### config.mk
export PLATFORM = ihp-sg13g2
export DESIGN_NAME = fsm_meter
export DESIGN_NICKNAME = d
export VERILOG_FILES = /design/src/rtl/fsm_meter.sv
export SDC_FILE = /design/constraint.sdc
export NUM_CORES = 1
export LEC_CHECK = 0
export ABC_AREA = 1
export BUFFER_PORTS_ARGS = -buffer_cell sg13g2_buf_1
export CORE_AREA = 18 18 116 119
export CTS_CLUSTER_DIAMETER = 60
export DETAILED_ROUTE_END_ITERATION = 6
export DIE_AREA = 0 0 134 137
export GPL_TIMING_DRIVEN = 0
export PLACE_DENSITY_LB_ADDON = 0.12
export SLEW_MARGIN = 20
export SYNTH_ARGS = -nofsm -noshare
export SYNTH_HDL_FRONTEND = slang
export SYNTH_SLANG_ARGS = --single-unit
### constraint.sdc
create_clock -name clk -period 3.8 [get_ports clk]
set_input_delay 0.76 -clock clk [delete_from_list [all_inputs] [get_ports clk]]
set_output_delay 0.76 -clock clk [all_outputs]
set_load 0.02 [all_outputs]
### src/rtl/fsm_meter.sv
// fsm_meter: taximeter trip FSM (IDLE/MOVE/WAIT/STOP) with distance and waiting-time tick generators.
// Optional key debouncing is enabled by defining FSM_DEBOUNCE_EN. Rev 1.0
`default_nettype none

module fsm_meter #(
    parameter int DEB_CYCLES  = 20,
    parameter int DIST_DIV    = 1000,
    parameter int WAIT_GRACE  = 5000,
    parameter int WAIT_DIV    = 60000,
    parameter int STOP_CYCLES = 3000
) (
    input  logic       clk,
    input  logic       rst_n,
    input  logic       key_1,
    input  logic       key_2,
    output logic [1:0] state,
    output logic       dist_tick,
    output logic       wait_tick,
    output logic       trip_start,
    output logic       trip_end
);

    typedef enum logic [1:0] {
        S_IDLE = 2'b00,
        S_MOVE = 2'b01,
        S_WAIT = 2'b11,
        S_STOP = 2'b10
    } state_t;

    localparam int DW = (DIST_DIV > 1)    ? $clog2(DIST_DIV)       : 1;
    localparam int GW = (WAIT_GRACE > 0)  ? $clog2(WAIT_GRACE + 1) : 1;
    localparam int PW = (WAIT_DIV > 1)    ? $clog2(WAIT_DIV)       : 1;
    localparam int SW = (STOP_CYCLES > 1) ? $clog2(STOP_CYCLES)    : 1;

    localparam logic [DW-1:0] c_dist_max = DW'(DIST_DIV - 1);
    localparam logic [GW-1:0] c_grace    = GW'(WAIT_GRACE);
    localparam logic [PW-1:0] c_wait_max = PW'(WAIT_DIV - 1);
    localparam logic [SW-1:0] c_stop_max = SW'(STOP_CYCLES - 1);

    generate
        if (DEB_CYCLES < 1 || DEB_CYCLES > 65535 || DIST_DIV < 2 || DIST_DIV > 65535 ||
            WAIT_GRACE < 0 || WAIT_GRACE > 65535 || WAIT_DIV < 2 || WAIT_DIV > 65535 ||
            STOP_CYCLES < 1 || STOP_CYCLES > 65535) begin : g_param_err
            $error("fsm_meter: parameter out of legal range");
        end
    endgenerate

    // Bit 0 carries key_1, bit 1 carries key_2
    logic [1:0] r_sync1;
    logic [1:0] r_sync2;
    logic [1:0] w_k;

    always_ff @(posedge clk) begin
        if (!rst_n) begin
            r_sync1 <= '0;
            r_sync2 <= '0;
        end else begin
            r_sync1 <= {key_2, key_1};
            r_sync2 <= r_sync1;
        end
    end

`ifdef FSM_DEBOUNCE_EN
    localparam int DBW = (DEB_CYCLES > 1) ? $clog2(DEB_CYCLES) : 1;
    localparam logic [DBW-1:0] c_deb_max = DBW'(DEB_CYCLES - 1);

    generate
        for (genvar gi = 0; gi < 2; gi++) begin : g_deb
            logic           r_kq;
            logic [DBW-1:0] r_cnt;

            // Any sample equal to the accepted value restarts the stability run
            always_ff @(posedge clk) begin
                if (!rst_n) begin
                    r_kq  <= 1'b0;
                    r_cnt <= '0;
                end else if (r_sync2[gi] == r_kq) begin
                    r_cnt <= '0;
                end else if (r_cnt == c_deb_max) begin
                    r_kq  <= r_sync2[gi];
                    r_cnt <= '0;
                end else begin
                    r_cnt <= r_cnt + DBW'(1);
                end
            end

            assign w_k[gi] = r_kq;
        end
    endgenerate
`else
    assign w_k = r_sync2;
`endif

    state_t         r_state;
    state_t         w_next;
    logic [SW-1:0]  r_stop;
    logic [DW-1:0]  r_dist;
    logic [GW-1:0]  r_grace;
    logic [PW-1:0]  r_period;
    logic [GW-1:0]  w_grace_base;
    logic [PW-1:0]  w_period_base;

    always_comb begin
        w_next = r_state;
        case (r_state)
            S_IDLE: begin
                if (w_k[0] && w_k[1])  w_next = S_MOVE;
                else if (w_k[0])       w_next = S_WAIT;
            end
            S_MOVE: begin
                if (!w_k[0])           w_next = S_STOP;
                else if (!w_k[1])      w_next = S_WAIT;
            end
            S_WAIT: begin
                if (!w_k[0])           w_next = S_STOP;
                else if (w_k[1])       w_next = S_MOVE;
            end
            S_STOP: begin
                if (r_stop == c_stop_max) w_next = S_IDLE;
            end
            default:                   w_next = S_IDLE;
        endcase
    end

    // Wait counters restart from zero on every fresh WAIT entry
    assign w_grace_base  = (r_state == S_WAIT) ? r_grace  : '0;
    assign w_period_base = (r_state == S_WAIT) ? r_period : '0;

    // Counters and pulses are driven from the next state so every registered
    // output lines up with the cycle in which that state is visible.
    always_ff @(posedge clk) begin
        if (!rst_n) begin
            r_state    <= S_IDLE;
            r_stop     <= '0;
            r_dist     <= '0;
            r_grace    <= '0;
            r_period   <= '0;
            dist_tick  <= 1'b0;
            wait_tick  <= 1'b0;
            trip_start <= 1'b0;
            trip_end   <= 1'b0;
        end else begin
            r_state    <= w_next;
            trip_start <= (r_state == S_IDLE) && (w_next != S_IDLE);
            trip_end   <= (w_next == S_STOP) && (r_state != S_STOP);
            dist_tick  <= 1'b0;
            wait_tick  <= 1'b0;

            if ((w_next == S_STOP) && (r_state == S_STOP)) r_stop <= r_stop + SW'(1);
            else                                             r_stop <= '0;

            if (w_next == S_MOVE) begin
                if (r_dist == c_dist_max) begin
                    r_dist    <= '0;
                    dist_tick <= 1'b1;
                end else begin
                    r_dist <= r_dist + DW'(1);
                end
            end else if (w_next != S_WAIT) begin
                r_dist <= '0;
            end

            if (w_next == S_WAIT) begin
                if (w_grace_base != c_grace) begin
                    r_grace  <= w_grace_base + GW'(1);
                    r_period <= '0;
                end else if (w_period_base == c_wait_max) begin
                    r_grace   <= w_grace_base;
                    r_period  <= '0;
                    wait_tick <= 1'b1;
                end else begin
                    r_grace  <= w_grace_base;
                    r_period <= w_period_base + PW'(1);
                end
            end else begin
                r_grace  <= '0;
                r_period <= '0;
            end
        end
    end

    assign state = r_state;

endmodule

`default_nettype wire

==> flow_summary.json, run 1 <==
{
  "reg2reg_slack_ns": 1.87,
  "antenna_found_initial": 0,
  "r2r_start": "state[1]",
  "wl_metal2_um": 4160,
  "dr_total_vias": 2165,
  "detail_route.iter0.violations": 122,
  "finClkSkew_ns": 0.00234,
  "dr.pass1.iters": 4,
  "start_util_pct": 53.7,
  "antenna_left": 0,
  "ctsResizeCount": 0,
  "synth-seq-cells": 61,
  "cts_setup_buffers": 0,
  "post_drt_via_cell_ratio": 5.17,
  "hold_buffers": 0,
  "final_util_pct": 63.6,
  "io-pin-count": 10,
  "violations": "fanout limit",
  "syn_area_per_cell_sq_um": 15.9,
  "h-tree-depth": 4,
  "required_ns": 3.99,
  "taps": 0,
  "grt.total_usage_pct": 5.88,
  "cp-start-kind": "flip-flop",
  "path_class": "flip-flop to flip-flop",
  "final_nets": 422,
  "worstHoldStart": "r_sync1[1]",
  "fillers": 485,
  "worst_pin_slew_ns": 0.228,
  "path_max_fanout": 8,
  "die_x_um": 134,
  "ys_seq_area_share_pct": 58.1,
  "cp.arrival_ns": 2.13,
  "synth.distinct_cells": 24,
  "setup_viol": 0,
  "fmax_mhz": 517,
  "period_share_pct": 50.9,
  "hpwlAfterDp_um": 5430,
  "slew_headroom_pct": 90.9,
  "maxCapViolCount": 0,
  "crit_slowest_cell": "dfrbpq_1",
  "hold_end": "r_sync2[1]",
  "grt_max_degree": 17,
  "netlist_area_sq_mm": 0.00514,
  "maxSlewViolCount": 0,
  "n_antenna_cell": 0,
  "seq_area_sq_mm": 0.00299,
  "cts_buffers": 17,
  "wl_per_cell_um": 16.8,
  "wl_um": 7020,
  "grt_pass1_vias": 2112,
  "ys.flop_type": "dfrbpq_1",
  "die_h_um": 137,
  "rows": 26,
  "clock_tree.buffer_depth": 2,
  "gp_congestion": 0.436,
  "finalHoldViolCount": 0,
  "cts_root_buffer": "buf_4",
  "holdPathStages": 2,
  "power_density_mw_per_mm2": 227,
  "layout_common_cells": "61 x dfrbpq_1, 61 x tiehi, 57 x inv_1",
  "insertion_delay_ns": 0.33,
  "clk_pin_slew_ns": 0.03,
  "wl_metal4_um": 141,
  "status": "finished, violations left",
  "p_total_mw": 1.38,
  "fin_setup_tns_ns": 0,
  "max_stage_delay_ns": 0.23,
  "rsz0062_at_grt": "false",
  "crit_buf_inv": 5,
  "multiInputGateArea_sq_mm": 0.00181,
  "cts_sinks": 61,
  "p_leak_nw": 240,
  "path_delay_family": "simple AND/OR/NAND/NOR gates",
  "route.metal3.wl_um": 2720,
  "cpMostUsedCell": "buf_1",
  "port_buffers": 9,
  "dieArea_sq_mm": 0.0184,
  "synth_cells": 324,
  "yosys_warnings": 1,
  "worstRegToRegCells": 11,
  "min_period_ns": 1.93,
  "worstSetupEndpointType": "flip-flop",
  "crit_chain": "nand2_2, inv_1, buf_1, nand2_1, nor4_1, nand2_1, nor2_1, inv_1, buf_1, buf_1, nor3_1",
  "ir_drop_mv": 3.42,
  "drv_fanout": 1,
  "crit_cells": 11,
  "r2r_end": "r_period[11]",
  "grt_overflow": 0,
  "tritoncts": "done",
  "layout-drive-gt1-share_pct": 6.44,
  "drc": 0,
  "area_growth_pct": 18.5,
  "grt_pass1_wl_um": 12000,
  "hold_class": "flip-flop to flip-flop",
  "core_area_sq_mm": 0.00958
}
==> state kept, by name (all words and copies together) (netlist names), 2 cells and up <==
name / cells
r_dist: 10
r_grace: 13
r_period: 16
r_stop: 12
r_sync1: 2
r_sync2: 2
state: 2
==> worst max path at each step <==
stage | end | slack, ns | from
final | r_period[11] | 1.87 | state[1]
after global routing | r_period[10] | 1.56 | state[1]
after CTS | r_period[11] | 1.81 | state[1]
after detailed placement | r_period[10] | 1.58 | rst_n
after global placement | r_period[10] | 1.68 | rst_n
after floorplan | r_period[11] | 2.21 | rst_n
==> cells in the mapped netlist, types with 6 or more instances <==
master    number  share of area (%)
nand2_1       37                5.2
dfrbpq_1      61                 58
nand4_1        9                1.9
o21ai_1        7                1.2
inv_1         54                5.7
nor3_1        44                7.8
a21oi_1       17                3.0
nor2_1        38                5.4
nor2b_1       19                3.4
nor3_2         6                1.9
==> metal layers <==
metal	share of wire (%)	GRT usage, %
Metal3	39	8.44
Metal2	59	15.9
Metal4	2.0	0
Metal5	0	0
==> logic make-up after synthesis <==
family | share of synthesized area (%)
AO/OA/AOI/OAI | 4.80
AND/OR/NAND/NOR | 30.2
XOR/XNOR | 0.282
buffers and inverters | 6.46
other | 0.141
flip-flops | 58.1
==> report_power, final <==
part / switching [mW] / internal (mW)
sequential: 0.00194 / 0.874
combinational: 0.0146 / 0.00332
clock: 0.173 / 0.319
==> final cells by class <==
type                    count  share of cell area, %
inverters                  54                   4.82
clock inverters             3                  0.268
clock buffers              17                   6.43
plain buffers               5                  0.625
flip-flops and latches     61                   49.0
repair buffers             15                   1.79
multi-input cells         203                   29.7
tie cells                  61                   7.27
==> worst register-to-register path: cells and delay by family, from the launching register on <==
| family | cells | stage delay [ns] |
|---|---|---|
| buffers and inverters | 5 | 0.63 |
| DFF | 1 | 0.23 |
| and+or+nand+nor | 6 | 0.93 |
==> through the flow <==
stage | hold slack (ns) | setup slack (ns) | instance area (sq um) | std cells
detailed placement | 0.253 | 1.58 | 5680 | 399
finish | 0.258 | 1.87 | 6090 | 419
global route | 0.280 | 1.56 | 6090 | 419
floorplan | 0.239 | 2.21 | 5580 | 384
CTS | 0.262 | 1.81 | 6090 | 419
global placement | 0.251 | 1.68 | 5640 | 393
No activity file was read; power rests on OpenSTA's default activity.
==> run 2: changes to the inputs <==
--- a/config.mk
+++ b/config.mk
@@ -5,12 +5,12 @@
 export SDC_FILE = /design/constraint.sdc
 export NUM_CORES = 1
 export LEC_CHECK = 0
-export ABC_AREA = 1
+export ABC_AREA = 0
 export BUFFER_PORTS_ARGS = -buffer_cell sg13g2_buf_1
-export CORE_AREA = 18 18 116 119
+export CORE_AREA = 18 18 117 120
 export CTS_CLUSTER_DIAMETER = 60
 export DETAILED_ROUTE_END_ITERATION = 6
-export DIE_AREA = 0 0 134 137
+export DIE_AREA = 0 0 135 138
 export GPL_TIMING_DRIVEN = 0
 export PLACE_DENSITY_LB_ADDON = 0.12
 export SLEW_MARGIN = 20
==> constraint.sdc (replaced) <==
create_clock -name clk -period 1.6 [get_ports clk]
set_input_delay 0.32 -clock clk [delete_from_list [all_inputs] [get_ports clk]]
set_output_delay 0.32 -clock clk [all_outputs]
set_load 0.02 [all_outputs]
==> run 2 against run 1 <==
The flow still finishes with violations (fanout limit). Non-clock buffer count grew 6. Sequential share of layout area shrank 0.56 points. Clock skew grew 0.0029 ns. Cell area grew 1.2%. Synthesized cell count shrank 15%. Sequential cell count is the same. Hold slack lost 0.12 ns. Maximum frequency grew 34%. Register-to-register slack lost 1.7 ns. Via count shrank 10%. Largest cell class unchanged. Largest power group unchanged.
==> flow_summary.json, run 2 <==
{
  "cts_sinks": 61,
  "synth_most_common_cell": "dfrbpq_1",
  "die_h_um": 138,
  "cts_root_buffer": "buf_4",
  "slew_headroom_pct": 87.6,
  "fillers": 485,
  "status": "finished, violations left",
  "cp-start-kind": "flip-flop",
  "cp.arrival_ns": 1.66,
  "violations": "fanout limit",
  "synthSimpleGateAreaFrac_pct": 26.1,
  "hold_class": "input port to flip-flop",
  "grt_pass1_wl_um": 11300,
  "layout_common_cells": "61 x dfrbpq_1, 61 x tiehi, 48 x nor2_1",
  "synth-seq-cells": 61,
  "hpwlAfterDp_um": 4780,
  "drc": 0,
  "syn_area_per_cell_sq_um": 18.7,
  "area_growth_pct": 19.1,
  "p_leak_nw": 245,
  "wl_per_cell_um": 17.7,
  "rsz0062_at_grt": "false",
  "min_period_ns": 1.44,
  "dieArea_sq_mm": 0.0186,
  "worstSetupEndpointType": "flip-flop",
  "drv_fanout": 1,
  "dr.pass1.iters": 4,
  "finClkSkew_ns": 0.00529,
  "detail_route.iter0.violations": 111,
  "port_buffers": 9,
  "grt_max_degree": 17,
  "synth_common_cells": "61 x dfrbpq_1, 48 x nor2_1, 27 x xor2_1, 19 x nand2_1, 19 x xnor2_1",
  "synth_cells": 277,
  "final_util_pct": 63.7,
  "antenna_found_initial": 0,
  "worst_pin_slew_ns": 0.310,
  "period_share_pct": 90.3,
  "required_ns": 1.81,
  "maxCapViolCount": 0,
  "ys_seq_area_share_pct": 57.7,
  "synth_top_area_cell": "dfrbpq_1",
  "final_nets": 379,
  "maxSlewViolCount": 0,
  "largest_register_ffs": 16,
  "taps": 0,
  "h-tree-depth": 4,
  "n_antenna_cell": 0,
  "insertion_delay_ns": 0.33,
  "fmax_mhz": 692,
  "largestRegisters": "r_period x16, r_grace x13, r_stop x12",
  "finalHoldViolCount": 0,
  "grt_overflow": 0,
  "layout-drive-gt1-share_pct": 7.18,
  "grt_pass1_vias": 2025,
  "netlist_area_sq_mm": 0.00517,
  "rows": 26,
  "synth-xor-area-share_pct": 12.9,
  "synth_comb_area_leader": "simple AND/OR/NAND/NOR gates",
  "setup_viol": 0,
  "post_drt_via_cell_ratio": 5.16,
  "path_max_fanout": 8,
  "clk_pin_slew_ns": 0.03,
  "synth_compound_area_share_pct": 0.982,
  "hold_buffers": 0,
  "power_density_mw_per_mm2": 535,
  "tritoncts": "done",
  "yosys_warnings": 1,
  "core_area_sq_mm": 0.00967,
  "antenna_left": 0,
  "die_x_um": 135,
  "start_util_pct": 53.5,
  "gp_congestion": 0.446,
  "placedCellCount": 352,
  "io-pin-count": 10,
  "synth.distinct_cells": 26,
  "grt.total_usage_pct": 5.43,
  "ir_drop_mv": 2.89,
  "ys.flop_type": "dfrbpq_1",
  "yosysTopAreaCellShare_pct": 57.7,
  "path_class": "flip-flop to flip-flop",
  "ys_top_cells_by_area": "dfrbpq_1 58%, xor2_1 7.6%, nor2_1 6.7%",
  "clock_tree.buffer_depth": 2,
  "wl_um": 6640,
  "largest_register": "r_period",
  "cts_buffers": 17,
  "dr_total_vias": 1941,
  "post_layout_nonfiller_instances": 376,
  "synth.area.mux_share_pct": 0
}
[run 2: changes by cell type after synthesis, sizes merged, moves of 9 or more]
cell	delta
nand3	+12
inv	-46
xnor2	+18
nor3	-45
a21oi	-14
nor2b	-13
nor2	+9
nand2	-18
xor2	+27
[run 2: layer usage]
metal / share of wire (%) / routed length (um) / track usage, % / vias to the layer above
Metal1: - / - / - / 1107
Metal2: 58 / 3850 / 13.2 / 820
Metal5: 0 / 0 / 0 / -
Metal3: 41 / 2710 / 8.74 / 14
Metal4: 1.3 / 84 / 0.196 / 0
[run 2: final cells by class]
type	count	area, sq um	share of cell area, %
Multi-Input combinational cell	200	2070	33.6
Buffer	7	67.1	1.09
Clock buffer	17	392	6.36
Clock inverter	3	16.3	0.265
Sequential cell	61	2990	48.5
Inverter	8	43.5	0.707
Tie cell	61	443	7.18
Timing Repair Buffer	19	145	2.36
[run 2: where the power goes]
| part | switching [mW] | internal (mW) | total [mW] |
|---|---|---|---|
| registers | 0.00689 | 2.07 | 2.08 |
| clock network | 0.417 | 0.757 | 1.17 |
| logic | 0.0294 | 0.00931 | 0.0387 |
[run 2: stage by stage]
stage               hold slack [ns]  total power [mW]  instance area, sq um  TNS [ns]  setup WS, ns
floorplan                     0.249              2.13                  5610         0         0.396
global placement              0.258              2.14                  5680         0         0.143
detailed placement            0.258              2.14                  5720    -0.267       -0.0425
CTS                           0.134              3.32                  6130         0        0.0118
global route                  0.119              3.40                  6160         0       0.00870
finish                        0.142              3.29                  6160         0         0.155
[run 2: repair_timing]
action	in CTS	in global routing
gates resized for setup	1	2
pin swaps	1	1
setup buffers	0	4
endpoints found under the setup margin	8	8
gates cloned	0	0
[run 2: path summary, 6_finish.rpt]
| path | from | endpoint | slack (ns) | depth (start not counted) |
|---|---|---|---|---|
| max | state[1] | r_period[10] | 0.16 | 9 |
| min | key_1 | r_sync1[0] | 0.14 | 2 |
| max reg2reg | state[1] | r_period[10] | 0.16 | 9 |
| min reg2reg | r_sync1[0] | r_sync2[0] | 0.27 | 1 |
[run 2: worst max-delay path: stages (launching register included)]
cell and delay (ns):
dfrbpq_1 0.25, and2_1 0.11, buf_1 0.09, buf_2 0.14, and4_1 0.20, nand4_1 0.14, nand2b_2 0.12, buf_8 0.10
buf_2 0.12, nor2_1 0.06
[run 2: logic make-up after synthesis]
logic type,count (synthesis)
compound gates,5
xor+xnor,46
buf+inv,15
flops,61
other cells,1
simple gates,149
==> run 3: changes to the inputs <==
--- a/config.mk
+++ b/config.mk
@@ -5,7 +5,7 @@
 export SDC_FILE = /design/constraint.sdc
 export NUM_CORES = 1
 export LEC_CHECK = 0
-export ABC_AREA = 0
+export ABC_AREA = 1
 export BUFFER_PORTS_ARGS = -buffer_cell sg13g2_buf_1
 export CORE_AREA = 18 18 117 120
 export CTS_CLUSTER_DIAMETER = 60
==> run 3 against run 2 <==
The run ends with fanout limit, setup timing unresolved. Via count up 20%. Worst setup slack worse by 0.18 ns. Sequential share of layout area down 2.5 points. Global-route usage up 0.48 points. Count of clock-buffer cells in the layout unchanged. Register-to-register slack worse by 0.18 ns. Maximum frequency down 11%. Routed wire length up 17%. Critical path type unchanged. Largest cell class unchanged. Largest power group unchanged.
==> flow_summary.json, run 3 (same netlist as run 1, synthesis figures left out) <==
{
  "status": "finished, violations left",
  "violations": "fanout limit, setup timing",
  "grt_overflow": 0,
  "period_share_pct": 101,
  "io-pin-count": 10,
  "grt_pass1_wl_um": 12300,
  "tritoncts": "done",
  "worstRegToRegCells": 13,
  "dr_total_vias": 2323,
  "maxCapViolCount": 0,
  "taps": 0,
  "layout_common_cells": "61 x tiehi, 59 x dfrbpq_1, 57 x inv_1",
  "maxSlewViolCount": 0,
  "dieArea_sq_mm": 0.0186,
  "largest_register": "r_period",
  "cp-start-kind": "flip-flop",
  "post_drt_via_cell_ratio": 5.09,
  "wl_per_cell_um": 17.0,
  "fmax_mhz": 617,
  "grt-busiest-layer": "Metal2",
  "die_x_um": 135,
  "grt_use_metal2_pct": 15.4,
  "final_nets": 459,
  "drc": 0,
  "port_buffers": 9,
  "holdPathStages": 3,
  "use_metal4_pct": 0,
  "cts_buffers": 17,
  "cts_root_buffer": "buf_4",
  "p_leak_nw": 224,
  "worst_pin_slew_ns": 0.201,
  "final_common_cell": "tiehi",
  "required_ns": 1.81,
  "p_total_mw": 3.30,
  "hold_buffers": 0,
  "pre_cts_ws_ns": -0.315,
  "grt_max_degree": 17,
  "finalHoldViolCount": 0,
  "die_h_um": 138,
  "largestRegisters": "r_period x16, r_grace x13, r_stop x12",
  "power.internal_mw": 2.84,
  "crit_slowest_cell": "dfrbpq_2",
  "use_metal3_pct": 8.88,
  "seqPwrFrac_pct": 63.0,
  "antenna_left": 0,
  "n_antenna_cell": 0,
  "setup_viol": 2,
  "power_density_mw_per_mm2": 508,
  "core_area_sq_mm": 0.00967,
  "wl_um": 7750,
  "finClkSkew_ns": 0.00497,
  "fillers": 493,
  "grt.total_usage_pct": 5.91,
  "dr.pass1.iters": 4,
  "layout-drive-gt1-share_pct": 12.3,
  "grt_pass1_vias": 2278,
  "ir_drop_mv": 8.35,
  "hpwlAfterDp_um": 5300,
  "largest_register_ffs": 16,
  "hold_class": "input port to flip-flop",
  "h-tree-depth": 4,
  "gp_congestion": 0.462,
  "cts_sinks": 61,
  "path_class": "flip-flop to flip-flop",
  "rows": 26,
  "stdcell_area_sq_mm": 0.00650,
  "fin_ws_ns": -0.0218,
  "fin_setup_tns_ns": -0.0298,
  "crit_chain": "nand2_2, buf_2, nor3_2, nand4_1, buf_2, nor3_2, nand4_1, buf_2, nor3_2, nand4_1, buf_1, nand2_1, a21oi_1",
  "final_util_pct": 67.2,
  "clock_power_share_pct": 35.6,
  "antenna_found_initial": 0,
  "detail_route.iter0.violations": 133,
  "worstSetupEndpointType": "flip-flop",
  "min_period_ns": 1.62,
  "slew_headroom_pct": 92.0,
  "insertion_delay_ns": 0.33,
  "cp.arrival_ns": 1.83,
  "clk_pin_slew_ns": 0.03,
  "path_max_fanout": 5,
  "area_growth_pct": 26.5,
  "start_util_pct": 53.2,
  "clock_tree.buffer_depth": 2,
  "drv_fanout": 1,
  "switching_share_pct": 13.9,
  "switching_power_uw": 460,
  "placed_cell_area_sq_mm": 0.00568,
  "rsz0062_at_grt": "true",
  "max_stage_delay_ns": 0.19,
  "pwr-share-comb_pct": 1.4
}
==> run 3: what timing repair did <==
action                     in CTS  in global routing
pin swaps                      10                 16
gates resized for setup        10                 21
cloned                          0                  0
setup endpoints to repair      19                 20
setup buffers                  17                 21
==> run 3: cell type report <==
class / count / area [sq um] / share of cell area [%]
sequential: 61 / 2990 / 46.0
multi-input combinational: 203 / 1900 / 29.2
tie: 61 / 443 / 6.81
timing repair buffer: 53 / 435 / 6.70
clock buffer: 17 / 392 / 6.03
inverter: 54 / 294 / 4.52
buffer: 4 / 29.0 / 0.447
clock inverter: 3 / 16.3 / 0.251
==> run 3: routing by layer <==
layer | wire [um] | up-vias | share of wire, %
Metal1 | - | 1302 | -
Metal2 | 4400 | 969 | 57
Metal3 | 3090 | 50 | 40
Metal4 | 256 | 2 | 3.3
Metal5 | 9 | - | 0.12
==> run 3: per-stage QoR <==
step,hold WS [ns],instances
3_3_place_gp,0.245,393
5_1_grt,0.129,456
4_1_cts,0.126,436
3_5_place_dp,0.249,399
2_1_floorplan,0.239,384
6_report,0.138,456
==> run 3: power by group through the flow <==
stage | combinational, mW | clock, mW | sequential [mW]
after global routing | 0.0547 | 1.27 | 2.08
final | 0.0470 | 1.18 | 2.08
after floorplan | 0.0278 | 0 | 2.10
after global placement | 0.0392 | 0 | 2.10
after CTS | 0.0432 | 1.20 | 2.08
after detailed placement | 0.0406 | 0 | 2.10
==> run 3: final timing paths <==
kind / start / to / slack (ns)
worst max-delay path: state[0] / r_period[14] / -0.02
worst min-delay path: key_2 / r_sync1[1] / 0.14
worst max register to register: state[0] / r_period[14] / -0.02
worst min register to register: r_sync1[1] / r_sync2[1] / 0.25
==> run 3: worst max-delay path: cells and delay by family (launching register included) <==
| kind | cells | cell delay [ns] |
|---|---|---|
| flops | 1 | 0.19 |
| buf+inv | 4 | 0.44 |
| compound gates | 1 | 0.03 |
| simple gates | 8 | 0.87 |
